--- src/rtl/ctrl_pkg.sv ---
// Shared types and field layout for the microprogram sequencer.
// The sequencing field sits in the low bits of the ROM control word.
package ctrl_pkg;

    localparam int CW_WIDTH_DEF = 40;
    localparam int SEQ_FIELD_W  = 9;
    localparam int STACK_MAX    = 4;
    localparam logic [3:0] RESET_ADDR_DEF = 4'b0000;

    typedef enum logic [2:0] {
        OP_NEXT = 3'd0,
        OP_JUMP = 3'd1,
        OP_BRT  = 3'd2,
        OP_BRF  = 3'd3,
        OP_CALL = 3'd4,
        OP_RET  = 3'd5,
        OP_WAIT = 3'd6,
        OP_HALT = 3'd7
    } seq_op_e;

    typedef enum logic [1:0] {
        FSM_IDLE,
        FSM_RUN,
        FSM_HALTED,
        FSM_ERROR
    } fsm_e;

    // Packed MSB-first, so this matches [8:7] cond_sel, [6:4] op, [3:0] target.
    typedef struct packed {
        logic [1:0] cond_sel;
        seq_op_e    op;
        logic [3:0] target;
    } seq_field_t;

endpackage

--- src/rtl/seq_stack.sv ---
// Return-address LIFO for the sequencer; level saturates at DEPTH and never
// goes below zero. Popped entries keep their contents.
module seq_stack
    import ctrl_pkg::*;
#(
    parameter int DEPTH = 2
) (
    input  logic       clk,
    input  logic       reset,
    input  logic       clear,
    input  logic       push,
    input  logic       pop,
    input  logic [3:0] push_data,
    output logic [3:0] top_data,
    output logic       full,
    output logic       empty,
    output logic [2:0] level
);

    logic [3:0] stack_q [STACK_MAX];
    logic [3:0] stack_d [STACK_MAX];
    logic [2:0] level_q, level_d;
    logic [1:0] wr_idx, rd_idx;

    assign full     = (level_q == 3'(DEPTH));
    assign empty    = (level_q == 3'd0);
    assign level    = level_q;
    assign wr_idx   = level_q[1:0];
    assign rd_idx   = level_q[1:0] - 2'd1;
    assign top_data = stack_q[rd_idx];

    // NOTE: every always_comb output gets a default first so no latch is inferred.
    always_comb begin
        stack_d = stack_q;
        level_d = level_q;
        if (clear) begin
            level_d = 3'd0;
        end else if (push && !full) begin
            stack_d[wr_idx] = push_data;
            level_d         = level_q + 3'd1;
        end else if (pop && !empty) begin
            level_d = level_q - 3'd1;
        end
    end

    // NOTE: the stack array is reset with the pointer so contents are known after reset.
    always_ff @(posedge clk or posedge reset) begin
        if (reset) begin
            for (int i = 0; i < STACK_MAX; i++) stack_q[i] <= 4'd0;
            level_q <= 3'd0;
        end else begin
            stack_q <= stack_d;
            level_q <= level_d;
        end
    end

endmodule

--- src/rtl/controller_sequencer.sv ---
// Microprogram sequencer: state register, op decode and control FSM.
// Optional single-step input enabled by defining SEQ_SINGLE_STEP_EN.
module controller_sequencer
    import ctrl_pkg::*;
#(
    parameter int         CW_WIDTH    = CW_WIDTH_DEF,
    parameter int         SEQ_LSB     = 0,
    parameter logic [3:0] RESET_ADDR  = RESET_ADDR_DEF,
    parameter int         STACK_DEPTH = 2
) (
    input  logic                clk,
    input  logic                reset,
    input  logic                start,
    input  logic                abort,
    input  logic                stall,
`ifdef SEQ_SINGLE_STEP_EN
    input  logic                step,
`endif
    input  logic [CW_WIDTH-1:0] ctrl_word,
    input  logic [3:0]          cond_flags,
    output logic [3:0]          state,
    output logic                busy,
    output logic                halted,
    output logic                error,
    output logic [2:0]          stack_level
);

    fsm_e       fsm_q, fsm_d;
    logic [3:0] state_q, state_d;
    logic [3:0] state_inc;
    logic [3:0] top_data;
    logic       push, pop, clear, full, empty;
    logic       advance, cond;
    logic       unused_cw;
    seq_field_t seq;

    assign seq       = seq_field_t'(ctrl_word[SEQ_LSB +: SEQ_FIELD_W]);
    assign unused_cw = ^ctrl_word;
    assign cond      = cond_flags[seq.cond_sel];
    assign state_inc = state_q + 4'd1;

`ifdef SEQ_SINGLE_STEP_EN
    assign advance = !stall && step;
`else
    assign advance = !stall;
`endif

    always_comb begin
        fsm_d   = fsm_q;
        state_d = state_q;
        push    = 1'b0;
        pop     = 1'b0;
        clear   = 1'b0;
        if (abort) begin
            fsm_d   = FSM_IDLE;
            state_d = RESET_ADDR;
            clear   = 1'b1;
        end else begin
            unique case (fsm_q)
                FSM_IDLE: begin
                    state_d = RESET_ADDR;
                    if (start) fsm_d = FSM_RUN;
                end
                FSM_RUN: begin
                    if (advance) begin
                        unique case (seq.op)
                            OP_NEXT: state_d = state_inc;
                            OP_JUMP: state_d = seq.target;
                            OP_BRT:  state_d = cond ? seq.target : state_inc;
                            OP_BRF:  state_d = cond ? state_inc : seq.target;
                            OP_CALL: begin
                                if (full) begin
                                    fsm_d = FSM_ERROR;
                                end else begin
                                    push    = 1'b1;
                                    state_d = seq.target;
                                end
                            end
                            OP_RET: begin
                                if (empty) begin
                                    fsm_d = FSM_ERROR;
                                end else begin
                                    pop     = 1'b1;
                                    state_d = top_data;
                                end
                            end
                            OP_WAIT: if (cond) state_d = state_inc;
                            OP_HALT: fsm_d = FSM_HALTED;
                            default: state_d = state_q;
                        endcase
                    end
                end
                FSM_HALTED: begin
                    if (start) begin
                        fsm_d   = FSM_RUN;
                        state_d = state_inc;
                    end
                end
                FSM_ERROR: fsm_d = FSM_ERROR;
                default:   fsm_d = FSM_IDLE;
            endcase
        end
    end

    // NOTE: sequential state uses non-blocking assignments; combinational blocks use blocking.
    always_ff @(posedge clk or posedge reset) begin
        if (reset) begin
            fsm_q   <= FSM_IDLE;
            state_q <= RESET_ADDR;
        end else begin
            fsm_q   <= fsm_d;
            state_q <= state_d;
        end
    end

    seq_stack #(
        .DEPTH (STACK_DEPTH)
    ) u_stack (
        .clk       (clk),
        .reset     (reset),
        .clear     (clear),
        .push      (push),
        .pop       (pop),
        .push_data (state_inc),
        .top_data  (top_data),
        .full      (full),
        .empty     (empty),
        .level     (stack_level)
    );

    assign state  = state_q;
    assign busy   = (fsm_q == FSM_RUN);
    assign halted = (fsm_q == FSM_HALTED);
    assign error  = (fsm_q == FSM_ERROR);

endmodule

--- config.mk ---
export PLATFORM = ihp-sg13g2
export DESIGN_NAME = controller_sequencer
export DESIGN_NICKNAME = d
export VERILOG_FILES = /design/src/rtl/ctrl_pkg.sv /design/src/rtl/seq_stack.sv /design/src/rtl/controller_sequencer.sv
export SDC_FILE = /design/constraint.sdc
export NUM_CORES = 1
export LEC_CHECK = 0
export BUFFER_PORTS_ARGS = -buffer_cell sg13g2_buf_2
export CAP_MARGIN = 20
export CORE_MARGIN = 20
export CORE_UTILIZATION = 54
export CTS_CLUSTER_DIAMETER = 150
export DETAILED_ROUTE_END_ITERATION = 8
export GPL_TIMING_DRIVEN = 0
export PLACE_DENSITY_LB_ADDON = 0.15
export SLEW_MARGIN = 40
export SYNTH_ARGS = -nofsm -noshare
export SYNTH_HDL_FRONTEND = slang
export SYNTH_SLANG_ARGS = --single-unit
--- constraint.sdc ---
create_clock -name clk -period 2.34 [get_ports clk]
set_input_delay 0.468 -clock clk [delete_from_list [all_inputs] [get_ports clk]]
set_output_delay 0.468 -clock clk [all_outputs]
set_load 0.02 [all_outputs]
==> results of run 1 <==
per-stage QoR:
stage | setup WS [ns] | hold slack (ns)
after floorplan | 0.886 | 0.262
after detailed placement | 0.592 | 0.279
after global routing | 0.669 | 0.305
after global placement | 0.706 | 0.273
final | 0.745 | 0.291
after CTS | 0.788 | 0.293
cells by family (layout without fill, tap and decap cells):
| logic type | after synthesis | after routing | share of synthesized area |
|---|---|---|---|
| XOR/XNOR | 5 | 5 | 0.0250 |
| flip-flops | 25 | 25 | 0.422 |
| multiplexers | 16 | 16 | 0.135 |
| AO/OA/AOI/OAI | 44 | 44 | 0.151 |
| AND/OR/NAND/NOR | 69 | 69 | 0.217 |
| buffers and inverters | 21 | 67 | 0.0507 |
sequential cells by signal, summed over array words and instances (netlist names):
name / flops
fsm_q: 2
state: 4
u_stack.level: 3
u_stack.stack_q: 16
cell type report:
cell class	instances	area, µm²
Inverter	8	43.5
Clock buffer	5	72.6
Clock inverter	3	16.3
Timing Repair Buffer	38	325
Fill cell	271	1650
Multi-Input combinational cell	134	1530
Buffer	13	103
Sequential cell	25	1220
cells in the mapped netlist:
cell type	number
a21o_1	5
a21oi_1	10
a221oi_1	2
a22oi_1	5
and2_1	2
and4_1	1
buf_1	11
buf_2	1
buf_4	1
dfrbpq_1	25
inv_1	8
mux2_1	11
mux4_1	5
nand2_1	15
nand2b_1	4
nand2b_2	1
nand3_1	8
nand3b_1	3
nand4_1	1
nor2_1	9
nor2b_1	7
nor3_1	9
nor4_1	3
nor4_2	1
o21ai_1	22
or2_1	4
or3_1	1
xnor2_1	5
worst min path at each step:
| stage | startpoint | endpoint | slack (ns) | cells past startpoint |
|---|---|---|---|---|
| final | u_stack.stack_q[0] | u_stack.stack_q[0] | 0.29 | 2 |
| after global routing | u_stack.stack_q[2] | u_stack.stack_q[2] | 0.31 | 2 |
| after CTS | u_stack.stack_q[10] | u_stack.stack_q[10] | 0.29 | 2 |
| after detailed placement | u_stack.stack_q[2] | u_stack.stack_q[2] | 0.28 | 2 |
| after global placement | u_stack.stack_q[4] | u_stack.stack_q[4] | 0.27 | 2 |
| after floorplan | u_stack.stack_q[10] | u_stack.stack_q[10] | 0.26 | 2 |
power breakdown:
group / switching [mW] / total [mW] / internal (mW)
clock network: 0.0898 / 0.173 / 0.0828
logic: 0.119 / 0.222 / 0.102
registers: 0.0218 / 0.648 / 0.626
worst max-delay path: stages:
cell	delay [ns]
buf_2	0.06
buf_1	0.09
buf_1	0.16
nor2b_1	0.15
nor2b_1	0.13
nor3_1	0.05
a221oi_1	0.19
buf_1	0.19
nor3_1	0.08
nor3_1	0.10
per-layer routing:
metal,vias to the layer above,part of all wire,GRT usage
Metal5,-,0,0
Metal4,0,0.019,0
Metal1,760,-,-
Metal3,27,0.44,0.100
Metal2,668,0.54,0.178
==> key figures, run 1 <==
Drt
  • WL Metal4: 113 µm
  • DRC: 0
  • Avg WL per Cell: 25.8 µm
  • Vias: 1455
  • Final wirelength: 5830 µm
  • Iteration-0 DRC Markers: 81
  • Post-route ant nets: 0
  • Metal3 Wirelength: between 2000 and 3000 µm
  • Metal2 Routed Length: 3170 µm
  • DR pass1 iterations: 4
  • Vias/cell: 6.44

Critical path
  • Reg2Reg Depth: 6
  • Critical Path Sink Type: register
  • Critical path launch point type: input pin
  • Arrival time at the worst endpoint: 1.65 ns
  • R2R Path Start: fsm_q[1]
  • Crit path kind: input pin to register
  • End of the critical path: state[2]
  • Reg-to-reg endpoint: u_stack.stack_q[5]
  • R2R setup slack: 0.84 ns
  • Crit. Startpoint: ctrl_word[5]
  • Critical path required time: ~2.4 ns
  • Crit Path Max Fanout: 8

Synthesis
  • Most area-consuming cells after synthesis: dfrbpq_1 42%, mux2_1 6.9%, o21ai_1 6.9%, mux4_1 6.6%, nand2_1 3.8%
  • Synth warn: 1
  • Synth top area share: 0.422
  • Syn Std Cell Area: 2900 µm²
  • Post-Syn Nets: roughly 230
  • #FFs+latches synth: 25
  • Post-synthesis average cell area: between 15 and 20 µm²
  • Synth cell types: 28
  • Synth Instances: 180
  • Leading area contributor after synthesis: dfrbpq_1
  • Seq/Total Area, Yosys: 0.422

Layout
  • Final non-filler cell area: 3310 µm²
  • Util after Layout: 0.667
  • Area Growth Syn to Fin: 14.3%
  • Most frequent cells in the layout: 28 x buf_2, 25 x dfrbpq_1, 22 x buf_1, 22 x o21ai_1, 15 x nand2_1
  • Fin nets: 274
  • Leading cell type in the layout, fill and taps excluded: buf_2
  • Ant. Diodes: 0
  • Layout cell share with drive strength beyond 1: 0.159
  • Non-Filler Instances: 226

Clocking
  • Clk buf depth: 2
  • CTS tree: built
  • Worst skew pair latency: about 0.19 ns
  • Hold_buf cts: 0
  • CTS Buf Count: 5
  • Worst-path clk slew: 0.05 ns
  • Post_cts resized: 0
  • Clock root buffer: buf_4
  • Post-CTS Setup Bufs: 0
  • TritonCTS Sinks: 25
  • H-tree levels: 2

Pwr
  • PD cells: about 310 nW/µm²
  • Total power draw: approximately 1.0 mW
  • Worst VDD drop: 2.06 mV
  • Leak: 115 nW

Floorplanning
  • Die W: between 100 and 150 µm
  • Die height: 113 µm
  • Starting Density: 0.584
  • Core ar.: 4960 µm²
  • Die Footprint: 12800 µm²
  • Rows: 18
  • Ports: approximately 60
  • Tap cells: 0

STA
  • Pin slew with the least headroom to its limit: between 0.3 and 0.4 ns
  • Fmax: 0.627 GHz
  • Setup TNS: 0 ns
  • Skew final: approximately 0.0054 ns
  • Relative slew slack: 0.842
  • Max-slew violations: 0
  • Max-fanout violation count: 0
  • Fin crit share: 0.682
  • Setup-failing EPs final: 0
  • Final hold vios: 0
  • Final Critical Period: 1.60 ns
  • RSZ-0062 raised after global routing: false

Place
  • Placed instance area: 3220 µm²
  • Port Buf Inserts: 27
  • Detail Placement HPWL: ~4600 µm
  • Final Wtd Congestion: 0.491
  • Placed insts: between 200 and 250

Global routing
  • GRT Util Overall: 0.0670
  • Largest net degree at the start of global routing: 9
  • Vias in the first global route: 1480
  • Initial antenna violation count: 0
  • Global route overflow: 0
  • Global-route wire length before repair: 9450 µm

Flow run
  • Maxcap violations: 0

Outcome
  • Status: completed

Hold path
  • Hold/Removal Path Class: register to register
Note: power is estimated with default switching activity, not from simulation.
==> inputs of run 2 (changes only) <==
- CORE_UTILIZATION: 54 -> 47
- clock period: 2.34 -> 1.3 ns (I/O delays scaled with it)
==> run 2 against run 1 <==
Final cell count up 4.4%. Via count up 6.8%. Clock skew down 0.0011 ns. Utilization down 8.2 points. Critical endpoint is now u_stack.stack_q[5]. Largest power group unchanged. Highest routed layer unchanged.
==> key figures, run 2 (synthesized netlist as in run 1, its figures left out) <==
Outcome
  • Status: completed

Layout
  • Final non-filler cell area: 3460 µm² (+4.4%)
  • Area Growth Syn to Fin: 19.3%
  • Leading cell type in the layout, fill and taps excluded: buf_2
  • Ant. Diodes: 0 (unchanged)
  • Fin nets: 284 (+3.6%)
  • Max reg flops: 16 (unchanged)
  • Largest reg by FF count: u_stack.stack_q
  • Layout cell share with drive strength beyond 1: 0.229 (+0.0695)
  • Most frequent cells in the layout: 33 x buf_2, 25 x buf_1, 22 x o21ai_1
  • Non-Filler Instances: 236 (+4.4%)

Critical path
  • Crit Path Max Fanout: 7 (-1)
  • Critical Path Sink Type: register
  • R2R setup slack: 0.07 ns (-0.77 ns)
  • Critical path required time: 1.37 ns (-1.03 ns)
  • Arrival time at the worst endpoint: 1.30 ns (-0.35 ns)
  • Crit path kind: register to register
  • Critical path launch point type: register

Place
  • Placed instance area: 3220 µm² (unchanged)
  • Detail Placement HPWL: 4920 µm (+5.9%)
  • Port Buf Inserts: 27 (unchanged)
  • Placed insts: 218 (unchanged)
  • Placement Setup Slack: -0.209 ns (-0.802 ns)
  • Final Wtd Congestion: 0.522 (+6.3%)

STA
  • RSZ-0062 raised after global routing: false
  • Fmax: 0.813 GHz
  • Setup TNS: 0 ns (unchanged)
  • Relative slew slack: 0.902 (+0.0599)
  • Pin slew with the least headroom to its limit: 0.246 ns (-0.150 ns)
  • Final hold vios: 0 (unchanged)
  • Setup-failing EPs final: 0 (unchanged)
  • Final Critical Period: 1.23 ns
  • Fin crit share: 0.946
  • Final worst slack: 0.0702 ns (-0.674 ns)
  • Skew final: 0.00429 ns (-0.00114 ns)
  • Max-slew violations: 0 (unchanged)
  • Max-fanout violation count: 0 (unchanged)

Clocking
  • CTS tree: built
  • Worst-path clk slew: 0.05 ns (about the same)
  • TritonCTS Sinks: 25 (unchanged)
  • Hold_buf cts: 0 (unchanged)
  • CTS Buf Count: 5 (unchanged)
  • Clk buf depth: 2 (unchanged)
  • H-tree levels: 2 (unchanged)
  • Worst skew pair latency: 0.19 ns (about the same)
  • Clock root buffer: buf_4

Pwr
  • Leak: 170 nW (+49%)
  • Worst VDD drop: 6.34 mV (+210%)
  • PD cells: 554 nW/µm² (+76%)
  • Total power draw: 1.92 mW (+84%)

Global routing
  • Global-route wire length before repair: 9900 µm (+4.8%)
  • GRT Util Overall: 0.0638 (-0.00328)
  • Initial antenna violation count: 0 (unchanged)
  • Global route overflow: 0 (unchanged)
  • Vias in the first global route: 1481 (+0.068%)
  • Largest net degree at the start of global routing: 9 (unchanged)

Drt
  • Post-route ant nets: 0 (unchanged)
  • Avg WL per Cell: 27.3 µm (+5.7%)
  • Vias: 1554 (+6.8%)
  • Final wirelength: 6440 µm (+10%)
  • DR pass1 iterations: 4 (unchanged)
  • DRC: 0 (unchanged)
  • Iteration-0 DRC Markers: 97 (+20%)
  • Vias/cell: 6.58 (+2.3%)

Floorplanning
  • Die Footprint: 14100 µm² (+9.5%)
  • Ports: 59 (unchanged)
  • Die W: 119 µm (+4.6%)
  • Rows: 20 (+2)
  • Core ar.: 5910 µm² (+19%)
  • Tap cells: 0 (unchanged)
  • Die height: 119 µm (+4.6%)
  • Starting Density: 0.490 (-0.0939)

Hold path
  • Hold/Removal Path Class: input pin to register

Flow run
  • Maxcap violations: 0 (unchanged)
[run 2: cell types whose count changed in the layout (fill, tap and decap cells not counted), moves of 2 or more]
cell,previous run,this run
buf_2,28,33
nor4_2,1,3
dfrbpq_2,0,4
nor4_1,3,1
buf_1,22,25
buf_4,6,8
dfrbpq_1,25,21
[run 2: stage by stage]
stage               hold WS (ns)  utilization
floorplan                  0.262            -
global placement           0.273        0.532
detailed placement         0.284        0.545
CTS                        0.259        0.566
global route               0.263        0.585
finish                     0.266        0.585
[run 2: timing repair]
item,4_1_cts,5_1_grt
hold endpoints to repair,0,0
pin swaps,1,4
setup endpoints to repair,21,17
setup buffers,4,7
gates resized for setup,4,15
[run 2: worst paths after layout]
kind / start / end / depth (start not counted)
worst min-delay path: start / fsm_q[1] / 4
worst max register to register: fsm_q[1] / u_stack.stack_q[5] / 7
worst max-delay path: fsm_q[1] / u_stack.stack_q[5] / 7
worst min register to register: u_stack.stack_q[12] / u_stack.stack_q[12] / 2
max in group asynchronous: reset / u_stack.stack_q[3] / 5
min in group asynchronous: reset / fsm_q[1] / 3
[run 2: final cells by class]
cell class	instances	area, µm²
fillers	315	2450
multi-input cells	134	1570
flip-flops and latches	25	1230
repair buffers	49	417
plain buffers	12	107
clock buffers	5	72.6
inverters	8	45.4
clock inverters	3	16.3
[run 2: critical path, cell delays in order, from the launching register on]
cell      delay, ns
dfrbpq_2       0.21
nand2b_2       0.14
nor4_2         0.15
buf_2          0.13
nand3_1        0.12
or2_1          0.13
buf_4          0.09
mux2_1         0.14
[run 2: metal layers]
layer | vias to the layer above | wire length [µm] | global-route usage
Metal1 | 779 | - | -
Metal2 | 714 | 3400 | 0.170
Metal3 | 61 | 2650 | 0.0900
Metal4 | 0 | 385 | 0.00685
Metal5 | - | 0 | 0
[run 2: power by group]
part           switching, mW  internal, mW
Sequential            0.0450          1.13
Combinational          0.222         0.199
Clock                  0.168         0.149
==> inputs of run 3 (changes only) <==
- clock period: 1.3 -> 1.08 ns (I/O delays scaled with it)
==> run 3 against run 2 <==
The flow now finishes with violations (setup timing). Clock skew increased by 0.0015 ns. Register-to-register slack got worse by 0.12 ns. Critical endpoint unchanged. Global-route usage increased by 0.27 points. Critical path depth increased by 1. Clock-buffer cell count unchanged. Routed wire length increased by 1.1%.
==> key figures, run 3 (synthesized netlist as in run 1, its figures left out) <==
Clocking
  • CTS tree: built
  • Clock root buffer: buf_4
  • Worst-path clk slew: 0.05 ns (about the same)
  • TritonCTS Sinks: 25 (unchanged)
  • CTS Buf Count: 5 (unchanged)
  • Worst skew pair latency: 0.19 ns (about the same)
  • Hold_buf cts: 0 (unchanged)
  • Clk buf depth: 2 (unchanged)
  • H-tree levels: 2 (unchanged)

STA
  • Final hold vios: 0 (unchanged)
  • Final Critical Period: 1.13 ns
  • Skew final: 0.00580 ns (+0.00151 ns)
  • Fin crit share: 1.05
  • Max-fanout violation count: 0 (unchanged)
  • WHS: 0.216 ns (-0.0497 ns)
  • RSZ-0062 raised after global routing: true
  • Max-slew violations: 0 (unchanged)
  • Setup-failing EPs final: 15 (+15)
  • Final worst slack: -0.0532 ns (-0.123 ns)
  • Fmax: 0.882 GHz
  • Pin slew with the least headroom to its limit: 0.248 ns (+0.00187 ns)
  • Relative slew slack: 0.901 (about the same)

Critical path
  • Arrival time at the worst endpoint: 1.21 ns (-0.09 ns)
  • Cell family with most CP delay: simple AND/OR/NAND/NOR gates
  • Slowest cell on the critical path: or2_1
  • Crit path kind: input pin to register
  • Critical Path Sink Type: register
  • Crit Path Max Fanout: 7 (unchanged)
  • WP buf/inv: 3 (+1)
  • Crit path largest cell delay: 0.15 ns (-0.06 ns)
  • Critical path launch point type: input pin
  • Critical path required time: 1.15 ns (-0.22 ns)
  • CP Cell Sequence: buf_2, or2_1, nor4_2, buf_2, nand3_1, or2_1, buf_4, mux2_1

Floorplanning
  • Tap cells: 0 (unchanged)
  • Die Footprint: 14100 µm² (unchanged)
  • Core ar.: 5910 µm² (unchanged)
  • Die W: 119 µm (unchanged)
  • Ports: 59 (unchanged)
  • Rows: 20 (unchanged)
  • Starting Density: 0.490 (unchanged)
  • Die height: 119 µm (unchanged)

Pwr
  • Gate power share: 0.242 (+0.022)
  • Leak: 163 nW (-4.4%)
  • Clock share of power: 0.163 (-0.003)
  • Sw Ratio: 0.227 (-0.000309)
  • Total power draw: 2.36 mW (+23%)
  • Int Pwr: 1.83 mW (+24%)
  • Worst VDD drop: 4.44 mV (-30%)
  • PD cells: 642 nW/µm² (+16%)
  • Sequential power share: 0.596 (-0.019)
  • Switching pwr: 536 µW (+23%)

Flow run
  • Maxcap violations: 0 (unchanged)

Drt
  • DR pass1 iterations: 4 (unchanged)
  • Metal3 Wirelength: 2680 µm (+1.1%)
  • Vias: 1613 (+3.8%)
  • Iteration-0 DRC Markers: 105 (+8.2%)
  • Vias/cell: 6.48 (-1.6%)
  • Avg WL per Cell: 26.1 µm (-4.2%)
  • Metal2 Routed Length: 3400 µm (+0.27%)
  • Post-route ant nets: 0 (unchanged)
  • WL Metal4: 418 µm (+8.6%)
  • DRC: 0 (unchanged)
  • Final wirelength: 6510 µm (+1.1%)

Global routing
  • Initial antenna violation count: 0 (unchanged)
  • GRT Util Overall: 0.0665 (+0.00271)
  • Vias in the first global route: 1533 (+3.5%)
  • Largest net degree at the start of global routing: 9 (unchanged)
  • Global-route wire length before repair: 10300 µm (+4.3%)
  • Global route overflow: 0 (unchanged)

Place
  • Port Buf Inserts: 27 (unchanged)
  • Placed insts: 217 (-0.46%)
  • Final Wtd Congestion: 0.519 (-0.59%)
  • Detail Placement HPWL: 4880 µm (-0.87%)

Layout
  • Largest reg by FF count: u_stack.stack_q
  • Area Growth Syn to Fin: 27.1%
  • Max reg flops: 16 (unchanged)
  • Leading cell type in the layout, fill and taps excluded: buf_2
  • Filler cell count: 303 (-3.8%)
  • Layout cell share with drive strength beyond 1: 0.321 (+0.0925)
  • Non-Filler Instances: 249 (+5.5%)
  • Ant. Diodes: 0 (unchanged)
  • Most frequent cells in the layout: 43 x buf_2, 22 x o21ai_1, 21 x dfrbpq_1
  • Fin nets: 297 (+4.6%)

Outcome
  • Status: finished with violations
  • Failing checks: setup timing

Hold path
  • Hold/Removal Path Class: input pin to register
## run 3: worst paths after layout
path | startpoint | endpoint | slack [ns] | depth (start not counted)
max | ctrl_word[4] | u_stack.stack_q[5] | -0.05 | 8
min | start | fsm_q[1] | 0.22 | 4
max reg2reg | fsm_q[1] | u_stack.stack_q[5] | -0.05 | 7
min reg2reg | u_stack.stack_q[12] | u_stack.stack_q[12] | 0.29 | 2
max in group asynchronous | reset | u_stack.stack_q[0] | 0.07 | 5
min in group asynchronous | reset | u_stack.stack_q[7] | 0.34 | 2
## run 3: final cells by class
type,count,area [µm²],share of cell area
Buffer,12,151,0.0409
Clock buffer,5,72.6,0.0197
Clock inverter,3,16.3,0.00443
Inverter,8,49.0,0.0133
Multi-Input combinational cell,134,1580,0.430
Sequential cell,25,1230,0.334
Timing Repair Buffer,62,581,0.158
## run 3: power groups by stage
stage	Clock, mW	Sequential, mW	Combinational [mW]
4_1_cts	0.394	1.41	0.536
5_1_grt	0.428	1.41	0.622
2_1_floorplan	0	1.43	0.318
3_5_place_dp	0	1.42	0.482
6_report	0.384	1.41	0.572
3_3_place_gp	0	1.42	0.458
## run 3: layer usage
metal   track usage  share of wire
Metal5            0              0
Metal4      0.00342          0.064
Metal3       0.0933           0.41
Metal2        0.182           0.52
## run 3: metrics by stage
step                area (µm²)  worst slack [ns]   util  setup TNS [ns]
floorplan                 2920            -0.141      -          -0.882
global placement          3170            -0.318  0.536           -5.27
global route              3690            -0.115  0.623           -1.52
detailed placement        3240            -0.374  0.548           -9.99
finish                    3690           -0.0532  0.623          -0.368
CTS                       3560           -0.0674  0.602          -0.553
## run 3: worst register-to-register path: stages (launching register included)
cell,delay [ns]
dfrbpq_2,0.20
nand2b_2,0.12
nor4_2,0.09
buf_2,0.14
nand3_1,0.10
or2_1,0.13
buf_4,0.09
mux2_1,0.14
## run 3: what timing repair did
action | 4_1_cts | 5_1_grt
setup endpoints to repair | 32 | 23
setup buffers | 18 | 8
gates resized for setup | 23 | 15
pin swaps | 10 | 11
